This run uses the IHP SG13G2 PDK with a modified .lib file. The gates' delay, capacitance and power values were changed, so the results differ from those of the original IHP SG13G2. The other PDK files (.lef, .gds, wire RC) are unchanged.

==> src/rtl/keypad_event_queue.sv <==
// keypad_event_queue: frame-tick key matrix sampler with per-key debounce,
// a show-ahead press/release event FIFO, debounced key state and a release
// trigger for wait-for-key instructions.
// Optional feature macro: KEYPAD_AUTOREPEAT_EN (single-key autorepeat tracker).
module keypad_event_queue #(
    parameter int NUM_KEYS       = 16,
    parameter int IDX_W          = 4,
    parameter int DEBOUNCE_TICKS = 2,
    parameter int FIFO_DEPTH     = 4,
    parameter int REPEAT_DELAY   = 30,
    parameter int REPEAT_RATE    = 6
) (
    input  logic                clk,
    input  logic                reset,
    input  logic                tick,
    input  logic [NUM_KEYS-1:0] keypad_matrix,
    output logic [NUM_KEYS-1:0] key_state,
    output logic                any_down,
    output logic                evt_valid,
    input  logic                evt_ready,
    output logic                evt_pressed,
    output logic                evt_repeat,
    output logic [IDX_W-1:0]    evt_index,
    output logic                release_trigger,
    output logic [IDX_W-1:0]    release_index,
    output logic                overflow,
    output logic                overrun
);
    localparam int AW = $clog2(FIFO_DEPTH);
    localparam int CW = 4;
    localparam int EW = IDX_W + 2;
    localparam logic [CW-1:0]    DEB_LAST = CW'(DEBOUNCE_TICKS - 1);
    localparam logic [IDX_W-1:0] K_LAST   = IDX_W'(NUM_KEYS - 1);

    typedef enum logic {IDLE, SWEEP} state_t;

    state_t              state_q, state_d;
    logic [IDX_W-1:0]    k_q, k_d;
    logic [NUM_KEYS-1:0] snap_q, key_state_q;
    logic [CW-1:0]       cnt_q [NUM_KEYS];
    logic                rel_trig_q;
    logic [IDX_W-1:0]    rel_idx_q;
    logic                overflow_q, overrun_q;

    logic [EW-1:0]       mem_q [FIFO_DEPTH];
    logic [AW:0]         wr_q, rd_q;

    logic sweeping, differ, flip, new_level;
    logic rep_push;
    logic [IDX_W-1:0] rep_idx;
    logic push_v, pop, do_push, drop, empty, full;
    logic [EW-1:0] push_data, head;

    assign sweeping  = (state_q == SWEEP);
    assign new_level = snap_q[k_q];
    assign differ    = sweeping && (new_level != key_state_q[k_q]);
    assign flip      = differ && (cnt_q[k_q] == DEB_LAST);

    // Next-state logic of the sweep FSM: one key per cycle, ticks during a sweep are ignored
    always_comb begin
        state_d = state_q;
        k_d     = k_q;
        case (state_q)
            IDLE: if (tick) begin
                state_d = SWEEP;
                k_d     = '0;
            end
            SWEEP: begin
                if (k_q == K_LAST) state_d = IDLE;
                else               k_d     = k_q + 1'b1;
            end
            default: state_d = IDLE;
        endcase
    end

    // FSM registers, snapshot latch and overrun flag
    always_ff @(posedge clk) begin
        if (reset) begin
            state_q   <= IDLE;
            k_q       <= '0;
            snap_q    <= '0;
            overrun_q <= 1'b0;
        end else begin
            state_q <= state_d;
            k_q     <= k_d;
            if (state_q == IDLE && tick) snap_q <= keypad_matrix;
            if (sweeping && tick) overrun_q <= 1'b1;
        end
    end

    // Debounce: count consecutive differing samples, flip the key when the count completes
    always_ff @(posedge clk) begin
        if (reset) begin
            key_state_q <= '0;
            for (int i = 0; i < NUM_KEYS; i++) cnt_q[i] <= '0;
            rel_trig_q  <= 1'b0;
            rel_idx_q   <= '0;
        end else begin
            rel_trig_q <= 1'b0;
            if (sweeping) begin
                if (!differ) begin
                    cnt_q[k_q] <= '0;
                end else if (flip) begin
                    key_state_q[k_q] <= new_level;
                    cnt_q[k_q]       <= '0;
                    if (!new_level) begin
                        rel_trig_q <= 1'b1;
                        rel_idx_q  <= k_q;
                    end
                end else begin
                    cnt_q[k_q] <= cnt_q[k_q] + 1'b1;
                end
            end
        end
    end

`ifdef KEYPAD_AUTOREPEAT_EN
    localparam int RMAX = (REPEAT_DELAY > REPEAT_RATE) ? REPEAT_DELAY : REPEAT_RATE;
    localparam int RW   = $clog2(RMAX + 1);
    localparam logic [RW-1:0] R_DELAY = RW'(REPEAT_DELAY);
    localparam logic [RW-1:0] R_RATE  = RW'(REPEAT_RATE);

    logic             rep_valid_q, rep_first_q, rep_pend_q, sweep_done_q;
    logic [IDX_W-1:0] rep_idx_q;
    logic [RW-1:0]    rep_cnt_q, rep_cnt_n;

    assign rep_cnt_n = rep_cnt_q + 1'b1;
    assign rep_idx   = rep_idx_q;
    // A due repeat is emitted in the idle cycle right after the sweep finishes
    assign rep_push  = (state_q == IDLE) && sweep_done_q && rep_pend_q && rep_valid_q;

    // Repeat tracker: follows the newest press, counts ticks while it stays down
    always_ff @(posedge clk) begin
        if (reset) begin
            rep_valid_q  <= 1'b0;
            rep_first_q  <= 1'b0;
            rep_pend_q   <= 1'b0;
            sweep_done_q <= 1'b0;
            rep_idx_q    <= '0;
            rep_cnt_q    <= '0;
        end else begin
            sweep_done_q <= sweeping && (k_q == K_LAST);
            if (flip && new_level) begin
                rep_valid_q <= 1'b1;
                rep_idx_q   <= k_q;
                rep_cnt_q   <= '0;
                rep_first_q <= 1'b0;
                rep_pend_q  <= 1'b0;
            end else if (flip && !new_level && rep_valid_q && k_q == rep_idx_q) begin
                rep_valid_q <= 1'b0;
                rep_pend_q  <= 1'b0;
            end else begin
                if (rep_push) rep_pend_q <= 1'b0;
                if (state_q == IDLE && tick && rep_valid_q) begin
                    if (rep_cnt_n == (rep_first_q ? R_RATE : R_DELAY)) begin
                        rep_cnt_q   <= '0;
                        rep_first_q <= 1'b1;
                        rep_pend_q  <= 1'b1;
                    end else begin
                        rep_cnt_q <= rep_cnt_n;
                    end
                end
            end
        end
    end
`else
    assign rep_push = 1'b0;
    assign rep_idx  = '0;
`endif

    // Sweep pushes and repeat pushes never coincide: repeats only fire in IDLE
    assign push_v    = flip || rep_push;
    assign push_data = flip ? {new_level, 1'b0, k_q} : {1'b1, 1'b1, rep_idx};
    assign empty     = (wr_q == rd_q);
    assign full      = (wr_q[AW-1:0] == rd_q[AW-1:0]) && (wr_q[AW] != rd_q[AW]);
    assign pop       = !empty && evt_ready;
    assign do_push   = push_v && (!full || pop);
    assign drop      = push_v && full && !pop;

    // Event FIFO storage, pointers and sticky overflow flag
    always_ff @(posedge clk) begin
        if (reset) begin
            wr_q       <= '0;
            rd_q       <= '0;
            overflow_q <= 1'b0;
            for (int i = 0; i < FIFO_DEPTH; i++) mem_q[i] <= '0;
        end else begin
            if (do_push) begin
                mem_q[wr_q[AW-1:0]] <= push_data;
                wr_q                <= wr_q + 1'b1;
            end
            if (pop)  rd_q       <= rd_q + 1'b1;
            if (drop) overflow_q <= 1'b1;
        end
    end

    assign head            = empty ? '0 : mem_q[rd_q[AW-1:0]];
    assign evt_valid       = !empty;
    assign evt_pressed     = head[EW-1];
`ifdef KEYPAD_AUTOREPEAT_EN
    assign evt_repeat      = head[EW-2];
`else
    assign evt_repeat      = 1'b0;
`endif
    assign evt_index       = head[IDX_W-1:0];
    assign key_state       = key_state_q;
    assign any_down        = |key_state_q;
    assign release_trigger = rel_trig_q;
    assign release_index   = rel_idx_q;
    assign overflow        = overflow_q;
    assign overrun         = overrun_q;
endmodule

==> config.mk <==
export PLATFORM = ihp-sg13g2
export DESIGN_NAME = keypad_event_queue
export DESIGN_NICKNAME = d
export VERILOG_FILES = /design/src/rtl/keypad_event_queue.sv
export SDC_FILE = /design/constraint.sdc
export NUM_CORES = 1
export LEC_CHECK = 0
export BUFFER_PORTS_ARGS = -buffer_cell sg13g2_buf_2
export CAP_MARGIN = 10
export CORE_MARGIN = 20
export CORE_UTILIZATION = 45
export DETAILED_ROUTE_END_ITERATION = 7
export LIB_FILES = /design/modified/sg13g2_stdcell_typ_1p20V_25C.lib
export PLACE_DENSITY = 0.66
export REMOVE_ABC_BUFFERS = 1
export SYNTH_ARGS = -nofsm -noshare
export SYNTH_HDL_FRONTEND = slang
export SYNTH_SLANG_ARGS = --single-unit
==> constraint.sdc <==
create_clock -name clk -period 1.7 [get_ports clk]
set_clock_uncertainty 0.15 [all_clocks]
set_input_delay 0.34 -clock clk [delete_from_list [all_inputs] [get_ports clk]]
set_output_delay 0.34 -clock clk [all_outputs]
set_load 0.005 [all_outputs]
==> ihp-sg13g2_excerpts/config.mk <==
# Excerpt of ihp-sg13g2/config.mk
# The design's config.mk overrides what is set with ?=.
export DONT_USE_CELLS += \
sg13g2_lgcp_1 \
sg13g2_sighold \
sg13g2_slgcp_1 \
sg13g2_dfrbp_2
export IO_PLACER_V ?= Metal2
export IO_PLACER_H ?= Metal3
export CORE_MARGIN ?= 17.5
export PLACE_DENSITY ?= 0.65
export MIN_ROUTING_LAYER    ?= Metal2
export MAX_ROUTING_LAYER    ?= Metal5
==> ihp-sg13g2_excerpts/tech.lef <==
# Excerpt of ihp-sg13g2/lef/sg13g2_tech.lef
LAYER Metal1
  TYPE ROUTING ;
  DIRECTION HORIZONTAL ;
  PITCH 0.42 ;
  WIDTH 0.16 ;
END Metal1
LAYER Metal2
  TYPE ROUTING ;
  DIRECTION VERTICAL ;
  PITCH 0.48 ;
  WIDTH 0.20 ;
END Metal2
LAYER Metal3
  TYPE ROUTING ;
  DIRECTION HORIZONTAL ;
  PITCH 0.42 ;
  WIDTH 0.20 ;
END Metal3
LAYER Metal4
  TYPE ROUTING ;
  DIRECTION VERTICAL ;
  PITCH 0.48 ;
  WIDTH 0.20 ;
END Metal4
LAYER Metal5
  TYPE ROUTING ;
  DIRECTION HORIZONTAL ;
  PITCH 0.42 ;
  WIDTH 0.20 ;
END Metal5
# Excerpt of ihp-sg13g2/lef/sg13g2_stdcell.lef
SITE CoreSite
  CLASS CORE ;
  SIZE 0.48 BY 3.78 ;
END CoreSite
==> ihp-sg13g2_excerpts/setRC.tcl <==
# Excerpt of ihp-sg13g2/setRC.tcl
# kohm/um and pF/um, for estimates until the routed wires are extracted.
set_layer_rc -layer Metal2 -resistance 2.53519E-03 -capacitance 1.69121E-04
set_layer_rc -layer Metal3 -resistance 1.54329E-03 -capacitance 1.82832E-04
set_layer_rc -layer Metal4 -resistance 6.31424E-04 -capacitance 1.66454E-04
set_layer_rc -layer Metal5 -resistance 6.84051E-04 -capacitance 8.57431E-05
set_wire_rc -signal -resistance 2.07259E-03 -capacitance 1.73072E-04
set_wire_rc -clock -resistance 2.48603E-03 -capacitance 1.44812E-04
==> ihp-sg13g2_excerpts/modified/cells.lib <==
/* Modified .lib (not the original IHP SG13G2 values) */
/* An excerpt, not the whole library; the values are the modified ones that the flow read. It holds,
   for a selection of cell families, the type with the most instances after synthesis (run 1). Some
   cells of the worst setup path after layout (run 1) are included. Some of that path's arcs have
   their delay table, with only the index points near the path's slews and loads. Where several
   tables fit an arc's edges, the slowest sets its delay; tables that set no delay on this path are
   left out. Further tables are examples, with their first few index points only. Everything else is
   left out. */
/* /design/modified/sg13g2_stdcell_typ_1p20V_25C.lib (modified) */
library (sg13g2_stdcell_typ_1p20V_25C) {
  delay_model : table_lookup;
  capacitive_load_unit (1,pf);
  leakage_power_unit : "1pW";
  time_unit : "1ns";
  voltage_unit : "1V";
  nom_voltage : 1.2;
  power_lut_template (POWER_7x7ds1) {
    variable_1 : input_transition_time;
    variable_2 : total_output_net_capacitance;
  }
  lu_table_template (TIMING_DELAY_7x7ds1) {
    variable_1 : input_net_transition;
    variable_2 : total_output_net_capacitance;
  }
  power_lut_template (passive_POWER_7x1ds1) {
    variable_1 : input_transition_time;
  }
  cell (sg13g2_a21oi_1) {
    area : 9.072;
    cell_leakage_power : 209.493;
    pin (Y) {
      direction : "output";
      function : "!((A1*A2)+B1)";
    }
    pin (A1) {
      direction : "input";
      capacitance : 0.00265225;
    }
    pin (A2) {
      direction : "input";
      capacitance : 0.00268355;
    }
    pin (B1) {
      direction : "input";
      capacitance : 0.0025329;
    }
  }
  cell (sg13g2_a22oi_1) {
    area : 10.8486;
    pin (Y) {
      direction : "output";
      function : "!((A1*A2)+(B1*B2))";
      timing () {
        related_pin : "A2";
        timing_sense : negative_unate;
        timing_type : combinational;
        when : "(A1 * B1)";
        cell_rise (TIMING_DELAY_7x7ds1) {
          index_1 ("0.0186, 0.0966");
          index_2 ("0.001, 0.0234");
          values ( \
            "0.0601636, 0.188327", \
            "0.0896085, 0.221432" \
          );
        }
      }
    }
    pin (A1) {
      direction : "input";
      capacitance : 0.00273118;
    }
    pin (A2) {
      direction : "input";
      capacitance : 0.00272421;
    }
    pin (B1) {
      direction : "input";
      capacitance : 0.00267333;
    }
    pin (B2) {
      direction : "input";
      capacitance : 0.00265354;
    }
  }
  cell (sg13g2_and2_1) {
    area : 9.072;
    cell_leakage_power : 316.503;
    pin (X) {
      direction : "output";
      function : "(A*B)";
      timing () {
        related_pin : "A";
        timing_sense : positive_unate;
        timing_type : combinational;
        cell_rise (TIMING_DELAY_7x7ds1) {
          index_1 ("0.0186, 0.0966, 0.174");
          index_2 ("0.001, 0.0234");
          values ( \
            "0.0503861, 0.102662", \
            "0.0748503, 0.127866", \
            "0.0909044, 0.144548" \
          );
        }
      }
    }
    pin (A) {
      direction : "input";
      capacitance : 0.00244086;
    }
    pin (B) {
      direction : "input";
      capacitance : 0.00243468;
    }
  }
  cell (sg13g2_buf_1) {
    area : 7.2576;
    cell_leakage_power : 173.198;
    pin (X) {
      direction : "output";
      function : "A";
    }
    pin (A) {
      direction : "input";
      capacitance : 0.00237656;
    }
  }
  cell (sg13g2_buf_16) {
    area : 45.36;
    pin (X) {
      direction : "output";
      function : "A";
      timing () {
        related_pin : "A";
        timing_sense : positive_unate;
        timing_type : combinational;
        cell_rise (TIMING_DELAY_7x7ds1) {
          index_1 ("0.0186, 0.0966");
          index_2 ("0.001, 0.3744, 0.624");
          values ( \
            "0.0598875, 0.139038, 0.186183", \
            "0.100163, 0.18059, 0.227636" \
          );
        }
      }
    }
    pin (A) {
      direction : "input";
      capacitance : 0.0179024;
    }
  }
  cell (sg13g2_dfrbpq_1) {
    area : 48.9888;
    cell_leakage_power : 959.77;
    pin (Q) {
      direction : "output";
      function : "IQ";
    }
    pin (CLK) {
      direction : "input";
      capacitance : 0.00249271;
      internal_power () {
        rise_power (passive_POWER_7x1ds1) {
          index_1 ("0.0186, 0.0966");
          values ( \
            "0.00607574, 0.00586328" \
          );
        }
      }
    }
    pin (D) {
      direction : "input";
      capacitance : 0.00127766;
    }
    pin (RESET_B) {
      direction : "input";
      capacitance : 0.00457799;
    }
    ff (IQ,IQN) {
      clear : "RESET_B'";
      clocked_on : "CLK";
      next_state : "D";
    }
  }
  cell (sg13g2_dfrbpq_2) {
    area : 50.8032;
    pin (Q) {
      direction : "output";
      function : "IQ";
      timing () {
        related_pin : "CLK";
        timing_sense : non_unate;
        timing_type : rising_edge;
        cell_rise (TIMING_DELAY_7x7ds1) {
          index_1 ("0.0186, 0.0966");
          index_2 ("0.001, 0.0468, 0.078");
          values ( \
            "0.125609, 0.179434, 0.212103", \
            "0.153771, 0.207589, 0.240233" \
          );
        }
      }
    }
    pin (CLK) {
      direction : "input";
      capacitance : 0.00250115;
    }
    pin (D) {
      direction : "input";
      capacitance : 0.00128095;
    }
    pin (RESET_B) {
      direction : "input";
      capacitance : 0.00461765;
    }
    ff (IQ,IQN) {
      clear : "RESET_B'";
      clocked_on : "CLK";
      next_state : "D";
    }
  }
  cell (sg13g2_inv_1) {
    area : 5.4432;
    cell_leakage_power : 126.636;
    pin (Y) {
      direction : "output";
      function : "!(A)";
      timing () {
        related_pin : "A";
        timing_sense : negative_unate;
        timing_type : combinational;
        cell_rise (TIMING_DELAY_7x7ds1) {
          index_1 ("0.0186, 0.0966, 0.174");
          index_2 ("0.001, 0.0234");
          values ( \
            "0.024472, 0.101027", \
            "0.0474017, 0.151581", \
            "0.0588566, 0.191626" \
          );
        }
      }
    }
    pin (A) {
      direction : "input";
      capacitance : 0.00312552;
    }
  }
  cell (sg13g2_mux2_1) {
    area : 18.144;
    cell_leakage_power : 507.458;
    pin (X) {
      direction : "output";
      function : "(!S*A0)+(S*A1)";
      internal_power () {
        related_pin : "S";
        rise_power (POWER_7x7ds1) {
          index_1 ("0.0186, 0.0966");
          index_2 ("0.001, 0.0234, 0.039");
          values ( \
            "0.00635374, 0.00662016, 0.00663941", \
            "0.0062898, 0.00654271, 0.00658359" \
          );
        }
      }
    }
    pin (A0) {
      direction : "input";
      capacitance : 0.00283616;
    }
    pin (A1) {
      direction : "input";
      capacitance : 0.0029423;
    }
    pin (S) {
      direction : "input";
      capacitance : 0.00515132;
    }
  }
  cell (sg13g2_mux4_1) {
    area : 38.1024;
    pin (X) {
      direction : "output";
      function : "(A0*(!S0*!S1))+(A1*(S0*!S1))+(A2*(!S0*S1))+(A3*(S0*S1))";
      timing () {
        related_pin : "S0";
        timing_sense : negative_unate;
        timing_type : combinational;
        when : "(A2 * !A3 * S1)";
        cell_fall (TIMING_DELAY_7x7ds1) {
          index_1 ("0.0186, 0.0966");
          index_2 ("0.001, 0.0234");
          values ( \
            "0.185093, 0.26199", \
            "0.222707, 0.299469" \
          );
        }
      }
    }
    pin (A0) {
      direction : "input";
      capacitance : 0.00283805;
    }
    pin (A1) {
      direction : "input";
      capacitance : 0.00281493;
    }
    pin (A2) {
      direction : "input";
      capacitance : 0.00283667;
    }
    pin (A3) {
      direction : "input";
      capacitance : 0.00289967;
    }
    pin (S0) {
      direction : "input";
      capacitance : 0.00841376;
    }
    pin (S1) {
      direction : "input";
      capacitance : 0.00511841;
    }
  }
  cell (sg13g2_nand2_1) {
    area : 7.2576;
    cell_leakage_power : 128.368;
    pin (Y) {
      direction : "output";
      function : "!(A*B)";
      timing () {
        related_pin : "A";
        timing_sense : negative_unate;
        timing_type : combinational;
        cell_fall (TIMING_DELAY_7x7ds1) {
          index_1 ("0.0186, 0.0966, 0.174");
          index_2 ("0.001, 0.0234, 0.039");
          values ( \
            "0.0370836, 0.152695, 0.231096", \
            "0.0651054, 0.203687, 0.283118", \
            "0.0809004, 0.247474, 0.332334" \
          );
        }
      }
    }
    pin (A) {
      direction : "input";
      capacitance : 0.00366513;
    }
    pin (B) {
      direction : "input";
      capacitance : 0.00378221;
    }
  }
  cell (sg13g2_nor2b_1) {
    area : 9.072;
    cell_leakage_power : 175.848;
    pin (Y) {
      direction : "output";
      function : "!(A+!B_N)";
      internal_power () {
        related_pin : "B_N";
        rise_power (POWER_7x7ds1) {
          index_1 ("0.0186, 0.0966, 0.174");
          index_2 ("0.001, 0.0234");
          values ( \
            "0.00366731, 0.00380789", \
            "0.00358357, 0.00376351", \
            "0.00355554, 0.00372081" \
          );
        }
      }
    }
    pin (A) {
      direction : "input";
      capacitance : 0.00388823;
    }
    pin (B_N) {
      direction : "input";
      capacitance : 0.00301369;
    }
  }
  cell (sg13g2_nor4_2) {
    area : 21.7728;
    pin (Y) {
      direction : "output";
      function : "!(A+B+C+D)";
      timing () {
        related_pin : "D";
        timing_sense : negative_unate;
        timing_type : combinational;
        cell_rise (TIMING_DELAY_7x7ds1) {
          index_1 ("0.0186, 0.0966, 0.174");
          index_2 ("0.001, 0.0468, 0.078");
          values ( \
            "0.0479447, 0.261734, 0.403961", \
            "0.0666336, 0.281459, 0.424236", \
            "0.0803957, 0.302484, 0.445122" \
          );
        }
      }
    }
    pin (A) {
      direction : "input";
      capacitance : 0.00765931;
    }
    pin (B) {
      direction : "input";
      capacitance : 0.00760382;
    }
    pin (C) {
      direction : "input";
      capacitance : 0.00754384;
    }
    pin (D) {
      direction : "input";
      capacitance : 0.00736018;
    }
  }
  cell (sg13g2_o21ai_1) {
    area : 9.072;
    cell_leakage_power : 305.202;
    pin (Y) {
      direction : "output";
      function : "!((A1+A2)*B1)";
      timing () {
        related_pin : "A1";
        timing_sense : negative_unate;
        timing_type : combinational;
        cell_rise (TIMING_DELAY_7x7ds1) {
          index_1 ("0.0186, 0.0966, 0.174");
          index_2 ("0.001, 0.0234, 0.039");
          values ( \
            "0.0594889, 0.199028, 0.294576", \
            "0.08486, 0.227868, 0.323668", \
            "0.101357, 0.252551, 0.348701" \
          );
        }
      }
    }
    pin (A1) {
      direction : "input";
      capacitance : 0.00431558;
    }
    pin (A2) {
      direction : "input";
      capacitance : 0.00427597;
    }
    pin (B1) {
      direction : "input";
      capacitance : 0.00410833;
    }
  }
  cell (sg13g2_or4_1) {
    area : 14.5152;
    cell_leakage_power : 165.065;
    pin (X) {
      direction : "output";
      function : "(A+B+C+D)";
      timing () {
        related_pin : "B";
        timing_sense : positive_unate;
        timing_type : combinational;
        cell_fall (TIMING_DELAY_7x7ds1) {
          index_1 ("0.0186, 0.0966");
          index_2 ("0.001, 0.0234, 0.039");
          values ( \
            "0.21759, 0.32191, 0.371394", \
            "0.249421, 0.353929, 0.403631" \
          );
        }
      }
    }
    pin (A) {
      direction : "input";
      capacitance : 0.00256197;
    }
    pin (B) {
      direction : "input";
      capacitance : 0.00247218;
    }
    pin (C) {
      direction : "input";
      capacitance : 0.00243975;
    }
    pin (D) {
      direction : "input";
      capacitance : 0.00235847;
    }
  }
  cell (sg13g2_tiehi) {
    area : 7.2576;
    cell_leakage_power : 88.8411;
    pin (L_HI) {
      direction : "output";
      function : "1";
    }
  }
  cell (sg13g2_xor2_1) {
    area : 14.5152;
    cell_leakage_power : 292.011;
    pin (X) {
      direction : "output";
      function : "(A^B)";
      timing () {
        related_pin : "A";
        timing_sense : non_unate;
        timing_type : combinational;
        cell_rise (TIMING_DELAY_7x7ds1) {
          index_1 ("0.0186, 0.0966, 0.174");
          index_2 ("0.001, 0.0234, 0.039");
          values ( \
            "0.0710587, 0.230707, 0.34005", \
            "0.105681, 0.270758, 0.380457", \
            "0.126868, 0.304472, 0.415089" \
          );
        }
      }
    }
    pin (A) {
      direction : "input";
      capacitance : 0.0064347;
    }
    pin (B) {
      direction : "input";
      capacitance : 0.00575188;
    }
  }
}
Results with the modified .lib:
; ---- Use of the excerpt's cells after synthesis (run 1)
[synth_cells_by_type]
columns = cell_type, count, area_um2
row1 = dfrbpq_1, 140, 6858.4
row2 = nor2b_1, 106, 961.6
row3 = mux2_1, 95, 1723.7
row4 = nand2_1, 61, 442.7
row5 = buf_1, 44, 319.3
row6 = mux4_1, 29, 1105.0
row7 = a21oi_1, 23, 208.7
row8 = o21ai_1, 16, 145.2
row9 = and2_1, 11, 99.8
row10 = a22oi_1, 10, 108.5
row11 = xor2_1, 8, 116.1
row12 = inv_1, 5, 27.2
row13 = or4_1, 3, 43.5
row14 = buf_16, 2, 90.7
row15 = nor4_2, 2, 43.5
row16 = tiehi, 1, 7.3
row17 = types not in the excerpt (19), 128, 1319.1
row18 = total, 684, 13620.3

; ---- Worst setup path after layout (run 1), arc by arc
; Extracted parasitics: loads include the wires, and delays are computed at the effective capacitance, not at the whole load.
[layout_path_start]
path_kind = reg2reg
launch_clk_at_ns = 0.4063
[layout_arcs]
columns = cell_type, arc, edge_in_out, wire_delay_in_ns, in_slew_ns, fanout, load_pF, cell_delay_ns
row1 = dfrbpq_2, CLK to Q, rise to rise, 0.0000, 0.0266, 3, 0.0211, 0.1519
row2 = buf_8, A to X, rise to rise, 0.0005, 0.0413, 2, 0.0379, 0.0867
row3 = buf_16, A to X, rise to rise, 0.0009, 0.0342, 4, 0.0504, 0.0783
row4 = mux4_1, S0 to X, rise to fall, 0.0004, 0.0283, 1, 0.0077, 0.2127
row5 = a22oi_1, A2 to Y, fall to rise, 0.0001, 0.0485, 2, 0.0101, 0.1242
row6 = nand2_1, A to Y, rise to fall, 0.0002, 0.1191, 2, 0.0073, 0.1108
row7 = or4_1, B to X, fall to fall, 0.0000, 0.0829, 1, 0.0098, 0.2846
row8 = buf_8, A to X, fall to fall, 0.0001, 0.0755, 4, 0.0361, 0.1095
row9 = buf_8, A to X, fall to fall, 0.0009, 0.0320, 8, 0.0452, 0.0909
row10 = buf_2, A to X, fall to fall, 0.0004, 0.0338, 2, 0.0209, 0.1014
row11 = nor4_2, D to Y, fall to rise, 0.0003, 0.0471, 1, 0.0140, 0.1152
row12 = mux2_1, S to X, rise to fall, 0.0003, 0.1396, 1, 0.0050, 0.1857
[layout_path_end]
t_arrival_ns = 2.0625
required_ns = 1.8689
setup_slack_ns = -0.1935

Results with the modified .lib:
==> results of run 1 <==
-- registers in the layout (all words and copies together) (netlist names), named ones only --
name and count:
cnt_q 64, k_q 4, key_state 16, mem_q 20, overflow 1, overrun 1, rd_q 3, release_index 4
release_trigger 1, snap_q 16, state_q 1, wr_q 3
-- worst min path at each step --
stage	endpoint	startpoint	slack (ns)
after global placement	overrun$_SDFFE_PP0P_	overrun$_SDFFE_PP0P_	0.07
after CTS	overrun$_SDFFE_PP0P_	overrun$_SDFFE_PP0P_	0.08
after detailed placement	overrun$_SDFFE_PP0P_	overrun$_SDFFE_PP0P_	0.07
after floorplan	overrun$_SDFFE_PP0P_	overrun$_SDFFE_PP0P_	0.06
after global routing	overrun$_SDFFE_PP0P_	overrun$_SDFFE_PP0P_	0.09
final	overrun$_SDFFE_PP0P_	overrun$_SDFFE_PP0P_	0.07
-- logic make-up after synthesis --
kind of cell | after synthesis | synth area share (%)
mux | 124 | 20.8
compound gates | 52 | 3.69
xor+xnor | 10 | 1.07
other cells | 2 | 0.107
buf+inv | 68 | 4.84
simple gates | 288 | 19.2
flops | 140 | 50.4
-- critical path, cell delays in order, from the launching register on --
cell and delay [ns]:
sg13g2_dfrbpq_2 0.15, sg13g2_buf_8 0.09, sg13g2_buf_16 0.08, sg13g2_mux4_1 0.21, sg13g2_a22oi_1 0.12, sg13g2_nand2_1 0.11, sg13g2_or4_1 0.28, sg13g2_buf_8 0.11
sg13g2_buf_8 0.09, sg13g2_buf_2 0.10, sg13g2_nor4_2 0.12, sg13g2_mux2_1 0.19
-- placed cells by master (no fill, tap or decap) --
master	synthesis	routed
sg13g2_a21o_1	2	2
sg13g2_a21oi_1	23	22
sg13g2_a21oi_2	1	2
sg13g2_a22oi_1	10	10
sg13g2_and2_1	11	11
sg13g2_and4_1	1	1
sg13g2_buf_1	44	125
sg13g2_buf_16	2	20
sg13g2_buf_2	8	81
sg13g2_buf_4	7	7
sg13g2_buf_8	2	58
sg13g2_dfrbpq_1	140	132
sg13g2_dfrbpq_2	0	8
sg13g2_dlygate4sd3_1	0	17
sg13g2_inv_1	5	5
sg13g2_mux2_1	95	93
sg13g2_mux2_2	0	2
sg13g2_mux4_1	29	29
sg13g2_nand2_1	61	60
sg13g2_nand2_2	2	3
sg13g2_nand2b_1	5	5
sg13g2_nand3_1	21	21
sg13g2_nand3b_1	15	15
sg13g2_nand4_1	3	3
sg13g2_nor2_1	23	23
sg13g2_nor2b_1	106	106
sg13g2_nor3_1	18	6
sg13g2_nor3_2	2	14
sg13g2_nor4_1	11	4
sg13g2_nor4_2	2	9
sg13g2_o21ai_1	16	16
sg13g2_or2_1	2	2
sg13g2_or3_1	2	2
sg13g2_or4_1	3	3
sg13g2_tiehi	1	140
sg13g2_tielo	1	1
sg13g2_xnor2_1	2	2
sg13g2_xor2_1	8	8
-- per-layer routing --
layer / wire length [um] / global-route usage (%)
Metal3: 11500 / 12.3
Metal2: 15500 / 21.9
Metal5: 13 / 0
Metal4: 908 / 0.302
-- what timing repair did --
item / 4_1_cts / 5_1_grt
endpoints found under the hold margin: 18 / 0
resized for setup: 38 / 22
hold buffers: 17 / 0
setup buffers: 15 / 12
pin swaps: 20 / 23
endpoints found under the setup margin: 115 / 115
-- cell type report --
type	instances	area, um^2	area share, %
clock buffer	61	1610	8.73
multi-input combinational	474	6270	33.9
tie	141	1020	5.54
timing repair buffer	247	2680	14.5
sequential	140	6870	37.2
inverter	5	27.2	0.147
-- where the power goes --
| part | internal (mW) | switching (mW) |
|---|---|---|
| Combinational | 0.0846 | 0.176 |
| Clock | 1.49 | 1.21 |
| Sequential | 2.47 | 0.0166 |
| Total | 4.05 | 1.40 |
==> out/metrics.json, run 1 <==
{
  "outcome": {
    "outcome": "complete, but fails checks",
    "violations": "fanout limit, setup timing"
  },
  "cells_and_area": {
    "layout.filler_cells": 1400,
    "n_antenna_cell": 0,
    "fin_cells": 1068,
    "nets": 1078,
    "post_layout_instance_area_um2": 18500,
    "finish.utilization_pct": 62.5,
    "layout-drive-gt1-share_pct": 19.1,
    "areaGrowthSynthToFinish_pct": 35.7
  },
  "global_routing": {
    "global_route.usage.total_pct": 8.33,
    "number_of_global_route_vias_before_repair": 6337,
    "pin_count_of_the_biggest_net_entering_global_routing": 17,
    "grt_first_pass_wirelength_um": 43900,
    "antenna_found_initial": 0,
    "global_route.overflow_total": 0
  },
  "setup_path": {
    "startpoint_type": "flop",
    "rr_worst_depth": 11,
    "timing.critical_path.arrival_ns": 2.06,
    "capture_instance_of_the_worst_register_to_register_path": "key_state[3]$_SDFFE_PP0P_",
    "required_time_of_the_worst_setup_path_ns": 1.87,
    "timing.critical_path.to_type": "flop",
    "critical_path_peak_fanout": 8,
    "setup.worst_path.end": "key_state[3]$_SDFFE_PP0P_",
    "path_class": "flop to flop",
    "setup_slack_of_the_most_critical_reg_to_reg_path_ns": -0.19
  },
  "clock_network": {
    "insertion_delay_ns": 0.41,
    "clkTransAtPathRegs_ns": 0.03,
    "clk_path_buf_depth": 3,
    "clock_sinks": 140,
    "tritoncts": "done",
    "clock_tree.root_cell": "sg13g2_buf_8",
    "ctsHtreeMaxLevel": 5,
    "number_of_buffers_inserted_during_clock_tree_synthesis": 49
  },
  "placed_design": {
    "dp_hpwl_um": 21000,
    "placed_cell_area_um2": 15900,
    "portBuffers": 49,
    "detailedPlace.worstSlack_ns": -0.248,
    "placed_cells": 964,
    "gp_routability_congestion": 0.504
  },
  "sta": {
    "final-setup-viol-count": 89,
    "post-route-period-util_pct": 111,
    "grt_setup_unrepaired": "true",
    "setup_tns_final_ns": -10.04,
    "report.final.hold_viol_count": 0,
    "timing.hold.ws_ns": 0.0723,
    "tightest_slew_ns": 0.300,
    "fin_crit_ns": 1.89,
    "timing.max_slew.rel_slack_pct": 88.0,
    "fmax_ghz": 0.528,
    "drv_fanout": 1,
    "final_worst_slack_ns": -0.194,
    "final-max-slew-violation-count": 0
  },
  "synthesis": {
    "post_synth_inst_count": 684,
    "synth_top_cells_by_area": "sg13g2_dfrbpq_1 (50%), sg13g2_mux2_1 (13%), sg13g2_mux4_1 (8.1%)",
    "seq_area_frac_synth_pct": 50.4,
    "postSynthRegisterBits": 140,
    "ys_types": 35,
    "netlist.top_cell.by_area": "sg13g2_dfrbpq_1",
    "synth_top_cell_area_share_pct": 50.4,
    "yosys-top-cells-count": "sg13g2_dfrbpq_1 (140), sg13g2_nor2b_1 (106), sg13g2_mux2_1 (95)",
    "yosys.cell_count.top_type": "sg13g2_dfrbpq_1",
    "syn-cell-area_um2": 13600,
    "post_synth.cell_area_avg_um2": 19.9,
    "yosys_most_used_dff": "sg13g2_dfrbpq_1",
    "synthesis.yosys.warnings": 1
  },
  "floorplan": {
    "die_height_um": 214,
    "design.core.area_um2": 29600,
    "io_pins": 51,
    "floorplan.tapcells": 0,
    "die_x_um": 214,
    "initial_utilization_pct": 46.1,
    "design.die.area_um2": 45800,
    "num_rows": 45
  },
  "route": {
    "drt_wl_total_um": 27900,
    "detail-route-antenna-nets": 0,
    "viasPerCell": 5.64,
    "firstDrtPassIters": 4,
    "via_count": 6028,
    "drt-wirelength-per-cell_um": 26.2,
    "count_of_unresolved_drc_violations_after_routing": 0,
    "dr.first_iter.drc_count": 318
  },
  "power_and_ir_drop": {
    "total_power_mw": 5.45,
    "ir_drop_v": 0.0160,
    "power.static_leakage_nw": 1330,
    "p_per_area_nw_per_um2": 295
  },
  "worst_hold_path": {
    "min_path_type": "flop to flop",
    "hold_path_depth": 2
  },
  "flow_run": {
    "max-cap-violations": 0
  }
}
Power figures use the tool's default switching activity.
==> inputs of run 2 (changes only) <==
Settings changed: CELL_PAD_IN_SITES_DETAIL_PLACEMENT set to 0, CELL_PAD_IN_SITES_GLOBAL_PLACEMENT set to 1, CORE_MARGIN 20 to 18, PLACE_DENSITY 0.66 to not set, PLACE_DENSITY_LB_ADDON set to 0.1.
Results with the modified .lib:
==> run 2 against run 1 <==
  * The flow still finishes with violations (fanout limit, setup timing)
  * Critical path depth decreased by 1
  * Sequential share of layout area increased by 0.16 points
  * Critical path type unchanged
  * Clock-buffer cell count unchanged
==> out/metrics.json, run 2 (synthesis results as in run 1) <==
{
  "floorplan": {
    "io_pins": 51,
    "design.die.area_um2": 44100,
    "die_height_um": 210,
    "floorplan.tapcells": 0,
    "die_x_um": 210,
    "initial_utilization_pct": 46.2,
    "design.core.area_um2": 29500,
    "num_rows": 45
  },
  "setup_path": {
    "rr_worst_depth": 10,
    "capture_instance_of_the_worst_register_to_register_path": "mem_q[1][5]$_SDFFCE_PN0P_",
    "timing.critical_path.arrival_ns": 2.10,
    "path_class": "flop to flop",
    "setup_slack_of_the_most_critical_reg_to_reg_path_ns": -0.23,
    "required_time_of_the_worst_setup_path_ns": 1.86,
    "timing.critical_path.to_type": "flop",
    "startpoint_type": "flop",
    "critical_path_peak_fanout": 7
  },
  "sta": {
    "final-setup-viol-count": 108,
    "final-max-slew-violation-count": 0,
    "final_worst_slack_ns": -0.234,
    "grt_setup_unrepaired": "true",
    "tightest_slew_ns": 0.329,
    "fmax_ghz": 0.517,
    "report.final.hold_viol_count": 0,
    "drv_fanout": 1,
    "fin_crit_ns": 1.93,
    "timing.hold.ws_ns": 0.0760,
    "timing.max_slew.rel_slack_pct": 86.9,
    "post-route-period-util_pct": 114
  },
  "placed_design": {
    "gp_routability_congestion": 0.500,
    "portBuffers": 49,
    "placed_cell_area_um2": 15800,
    "placed_cells": 953,
    "detailedPlace.worstSlack_ns": -0.258,
    "dp_hpwl_um": 20100
  },
  "cells_and_area": {
    "areaGrowthSynthToFinish_pct": 35.1,
    "post_layout_instance_area_um2": 18400,
    "layout.filler_cells": 1465,
    "layout-drive-gt1-share_pct": 17.9,
    "reg_top3": "cnt_q: 64 flops, mem_q: 20 flops",
    "flip_flop_count_of_the_largest_register_all_copies_and_words_added": 64,
    "finish.utilization_pct": 62.4,
    "nets": 1063,
    "mostFrequentLayoutCell": "sg13g2_tiehi",
    "n_antenna_cell": 0,
    "mostFrequentLayoutCells": "sg13g2_tiehi (140), sg13g2_dfrbpq_1 (134), sg13g2_buf_1 (119)",
    "fin_cells": 1053,
    "largest_register": "cnt_q"
  },
  "clock_network": {
    "clk_path_buf_depth": 3,
    "clock_sinks": 140,
    "clkTransAtPathRegs_ns": 0.03,
    "insertion_delay_ns": 0.41,
    "ctsHtreeMaxLevel": 5,
    "tritoncts": "done",
    "number_of_buffers_inserted_during_clock_tree_synthesis": 49,
    "clock_tree.root_cell": "sg13g2_buf_8"
  },
  "route": {
    "drt-wirelength-per-cell_um": 25.3,
    "viasPerCell": 5.54,
    "detail-route-antenna-nets": 0,
    "drt_wl_total_um": 26700,
    "drt-metal2-wl_um": 14800,
    "count_of_unresolved_drc_violations_after_routing": 0,
    "firstDrtPassIters": 5,
    "dr.first_iter.drc_count": 288,
    "topRoutingLayerUsed": "Metal5",
    "metal4RoutedLength_um": 433,
    "via_count": 5837,
    "metal3WireLength_um": 11400
  },
  "worst_hold_path": {
    "hold_path_depth": 2,
    "min_to": "overrun$_SDFFE_PP0P_",
    "min_path_type": "flop to flop",
    "min_from": "overrun$_SDFFE_PP0P_"
  },
  "flow_run": {
    "max-cap-violations": 0
  },
  "global_routing": {
    "pin_count_of_the_biggest_net_entering_global_routing": 17,
    "number_of_global_route_vias_before_repair": 6235,
    "grt_first_pass_wirelength_um": 41700,
    "global_route.usage.total_pct": 8.12,
    "antenna_found_initial": 0,
    "global_route.overflow_total": 0
  },
  "power_and_ir_drop": {
    "power.static_leakage_nw": 1310,
    "p_per_area_nw_per_um2": 294,
    "ir_drop_v": 0.00631
  },
  "outcome": {
    "outcome": "complete, but fails checks",
    "violations": "fanout limit, setup timing"
  }
}
==> run 2: layout make-up <==
cell class | instances | area (um^2) | area share (%)
Multi-Input combinational cell | 474 | 6220 | 33.8
Clock buffer | 61 | 1610 | 8.77
Timing Repair Buffer | 232 | 2640 | 14.4
Sequential cell | 140 | 6870 | 37.3
Inverter | 5 | 27.2 | 0.148
Tie cell | 141 | 1020 | 5.56
==> run 2: where the power goes <==
group / internal (mW) / switching (mW)
logic: 0.0824 / 0.171
clock network: 1.49 / 1.17
registers: 2.47 / 0.0159
==> run 2: metal layers <==
layer	vias to the layer above	track usage [%]
Metal2	2642	20.5
Metal3	75	12.8
Metal1	3118	-
Metal4	2	0.00998
Metal5	-	0
==> run 2: how the worst max path moves through the flow <==
stage	startpoint	end	cells after the start
2_1_floorplan	flop	mem_q[0][1]$_SDFFCE_PN0P_	6
3_3_place_gp	flop	mem_q[2][3]$_SDFFCE_PN0P_	9
3_5_place_dp	flop	key_state[7]$_SDFFE_PP0P_	10
4_1_cts	flop	key_state[7]$_SDFFE_PP0P_	11
5_1_grt	flop	mem_q[1][5]$_SDFFCE_PN0P_	10
6_report	flop	mem_q[1][5]$_SDFFCE_PN0P_	10
==> run 2: worst max-delay path, cell delays in order, from the launching register on <==
cell	delay (ns)
sg13g2_dfrbpq_2	0.19
sg13g2_buf_16	0.11
sg13g2_mux4_1	0.22
sg13g2_a22oi_1	0.18
sg13g2_nand2_2	0.11
sg13g2_or4_1	0.29
sg13g2_buf_8	0.12
sg13g2_buf_8	0.08
sg13g2_nor4_2	0.13
sg13g2_buf_8	0.13
sg13g2_mux2_1	0.14
==> run 2: repair_timing <==
item,in CTS,in global routing
hold buffers,17,0
pin swaps,15,32
endpoints found under the setup margin,115,116
gates resized for setup,19,41
setup buffers,13,11
endpoints found under the hold margin,18,0
gates cloned,0,0
==> run 2: metrics by stage <==
step | power, mW | setup TNS [ns]
2_1_floorplan | 2.63 | -31.70
3_3_place_gp | 2.73 | -13.44
3_5_place_dp | 2.73 | -15.98
4_1_cts | 5.43 | -7.77
5_1_grt | 5.64 | -21.74
6_report | 5.41 | -12.70
==> inputs of run 3 (changes only) <==
Clock period 1.7 ns to 1.89 ns, I/O delays scaled along.
Results with the modified .lib:
==> run 3 against run 2 <==
  * The run ends with fanout limit unresolved
  * Global-route usage shrank 0.14 points
  * Sequential cell count stayed put
  * Clock power shrank 9.0%
  * Non-clock buffer count fell by 42
  * Critical endpoint is now key_state[2]$_SDFFE_PP0P_
==> out/metrics.json, run 3 (synthesis results as in run 1) <==
{
  "floorplan": {
    "design.die.area_um2": 44100,
    "num_rows": 45,
    "initial_utilization_pct": 46.2,
    "design.core.area_um2": 29500,
    "floorplan.tapcells": 0,
    "die_height_um": 210,
    "die_x_um": 210,
    "io_pins": 51
  },
  "sta": {
    "report.final.hold_viol_count": 0,
    "final-setup-viol-count": 0,
    "post-route-period-util_pct": 98.3,
    "timing.max_slew.rel_slack_pct": 86.0,
    "tightest_slew_ns": 0.351,
    "fmax_ghz": 0.538,
    "grt_setup_unrepaired": "true",
    "drv_fanout": 1,
    "final_worst_slack_ns": 0.0320,
    "fin_crit_ns": 1.86,
    "final-max-slew-violation-count": 0
  },
  "setup_path": {
    "startpoint_type": "flop",
    "critical_path_peak_fanout": 6,
    "required_time_of_the_worst_setup_path_ns": 2.06,
    "path_class": "flop to flop",
    "timing.critical_path.to_type": "flop",
    "timing.critical_path.arrival_ns": 2.03
  },
  "route": {
    "via_count": 5623,
    "count_of_unresolved_drc_violations_after_routing": 0,
    "drt-metal2-wl_um": 14300,
    "detail-route-antenna-nets": 0,
    "dr.first_iter.drc_count": 251,
    "drt-wirelength-per-cell_um": 26.1,
    "metal4RoutedLength_um": 535,
    "drt_wl_total_um": 26400,
    "metal3WireLength_um": 11500,
    "viasPerCell": 5.56,
    "firstDrtPassIters": 4
  },
  "clock_network": {
    "clk_path_buf_depth": 3,
    "ctsHtreeMaxLevel": 5,
    "insertion_delay_ns": 0.41,
    "clkTransAtPathRegs_ns": 0.03,
    "tritoncts": "done",
    "clock_tree.root_cell": "sg13g2_buf_8",
    "clock_sinks": 140,
    "number_of_buffers_inserted_during_clock_tree_synthesis": 49
  },
  "cells_and_area": {
    "finish.utilization_pct": 60.3,
    "nets": 1021,
    "mostFrequentLayoutCell": "sg13g2_tiehi",
    "areaGrowthSynthToFinish_pct": 30.5,
    "flip_flop_count_of_the_largest_register_all_copies_and_words_added": 64,
    "layout-drive-gt1-share_pct": 17.2,
    "largest_register": "cnt_q",
    "reg_top3": "cnt_q: 64 flops, mem_q: 20 flops",
    "n_antenna_cell": 0,
    "mostFrequentLayoutCells": "sg13g2_tiehi (140), sg13g2_dfrbpq_1 (137), sg13g2_nor2b_1 (106)"
  },
  "power_and_ir_drop": {
    "power.static_leakage_nw": 1360,
    "switchingPower_mw": 1.25,
    "clock_power_share_pct": 49.6,
    "p_per_area_nw_per_um2": 275,
    "power_frac_seq_pct": 45.8,
    "sw_frac_of_total_pct": 25.5,
    "combPwrFrac_pct": 4.7,
    "total_power_mw": 4.89,
    "power_report.internal_total_mw": 3.64,
    "ir_drop_v": 0.0149
  },
  "global_routing": {
    "pin_count_of_the_biggest_net_entering_global_routing": 17,
    "number_of_global_route_vias_before_repair": 6081,
    "grt_first_pass_wirelength_um": 41000,
    "global_route.usage.total_pct": 7.98,
    "global_route.overflow_total": 0,
    "antenna_found_initial": 0
  },
  "worst_hold_path": {
    "min_path_type": "primary input to flop",
    "min_from": "tick"
  },
  "placed_design": {
    "portBuffers": 49,
    "detailedPlace.worstSlack_ns": -0.0938,
    "gp_routability_congestion": 0.496,
    "dp_hpwl_um": 20000
  },
  "outcome": {
    "outcome": "complete, but fails checks",
    "violations": "fanout limit"
  },
  "flow_run": {
    "max-cap-violations": 0
  }
}
run 3: cell type report:
| cell class | instances | area, um^2 |
|---|---|---|
| sequential | 140 | 6860 |
| inverter | 5 | 27.2 |
| clock buffer | 61 | 1610 |
| fill | 1486 | 11700 |
| timing repair buffer | 190 | 2080 |
| multi-input combinational | 474 | 6160 |
| tie | 141 | 1020 |
run 3: metal layers:
metal	up-vias	GRT usage (%)	part of all wire (%)
Metal1	3022	-	-
Metal2	2534	20.0	54
Metal3	65	12.7	44
Metal4	2	0	2.0
Metal5	-	0	0.023
run 3: power groups by stage:
stage,combinational (mW),clock [mW],sequential (mW)
after floorplan,0.101,0,2.26
after global placement,0.198,0,2.26
after detailed placement,0.201,0,2.26
after CTS,0.213,2.46,2.24
after global routing,0.258,2.59,2.24
final,0.228,2.42,2.24
run 3: path summary, 6_finish.rpt:
path / slack (ns) / endpoint / depth (start not counted)
max reg2reg: 0.03 / key_state[2]$_SDFFE_PP0P_ / 10
max: 0.03 / key_state[2]$_SDFFE_PP0P_ / 10
min reg2reg: 0.08 / overrun$_SDFFE_PP0P_ / 2
min: 0.02 / state_q$_SDFF_PP0_ / 3
run 3: what timing repair did:
| item | CTS | global route |
|---|---|---|
| setup buffers | 5 | 13 |
| endpoints found under the hold margin | 16 | 0 |
| pin swaps | 5 | 13 |
| hold buffers | 16 | 0 |
| endpoints found under the setup margin | 50 | 109 |
| gates resized for setup | 3 | 30 |
run 3: through the flow:
stage | hold slack (ns) | area [um^2] | TNS (ns) | std cells
after global placement | 0.0659 | 15500 | -1.66 | 916
after CTS | 0.00568 | 17400 | -0.0567 | 998
after global routing | 0.00498 | 17800 | -0.932 | 1011
after detailed placement | 0.0782 | 15500 | -2.57 | 916
after floorplan | 0.0619 | 14000 | -15.95 | 760
final | 0.0210 | 17800 | 0 | 1011
run 3: worst max-delay path, cell delays in order, from the launching register on:
cell,delay [ns]
sg13g2_dfrbpq_2,0.18
sg13g2_buf_4,0.15
sg13g2_mux4_1,0.22
sg13g2_a22oi_1,0.12
sg13g2_nand2_2,0.10
sg13g2_or4_1,0.24
sg13g2_buf_4,0.11
sg13g2_buf_8,0.09
sg13g2_buf_1,0.11
sg13g2_nor4_2,0.13
sg13g2_mux2_1,0.17
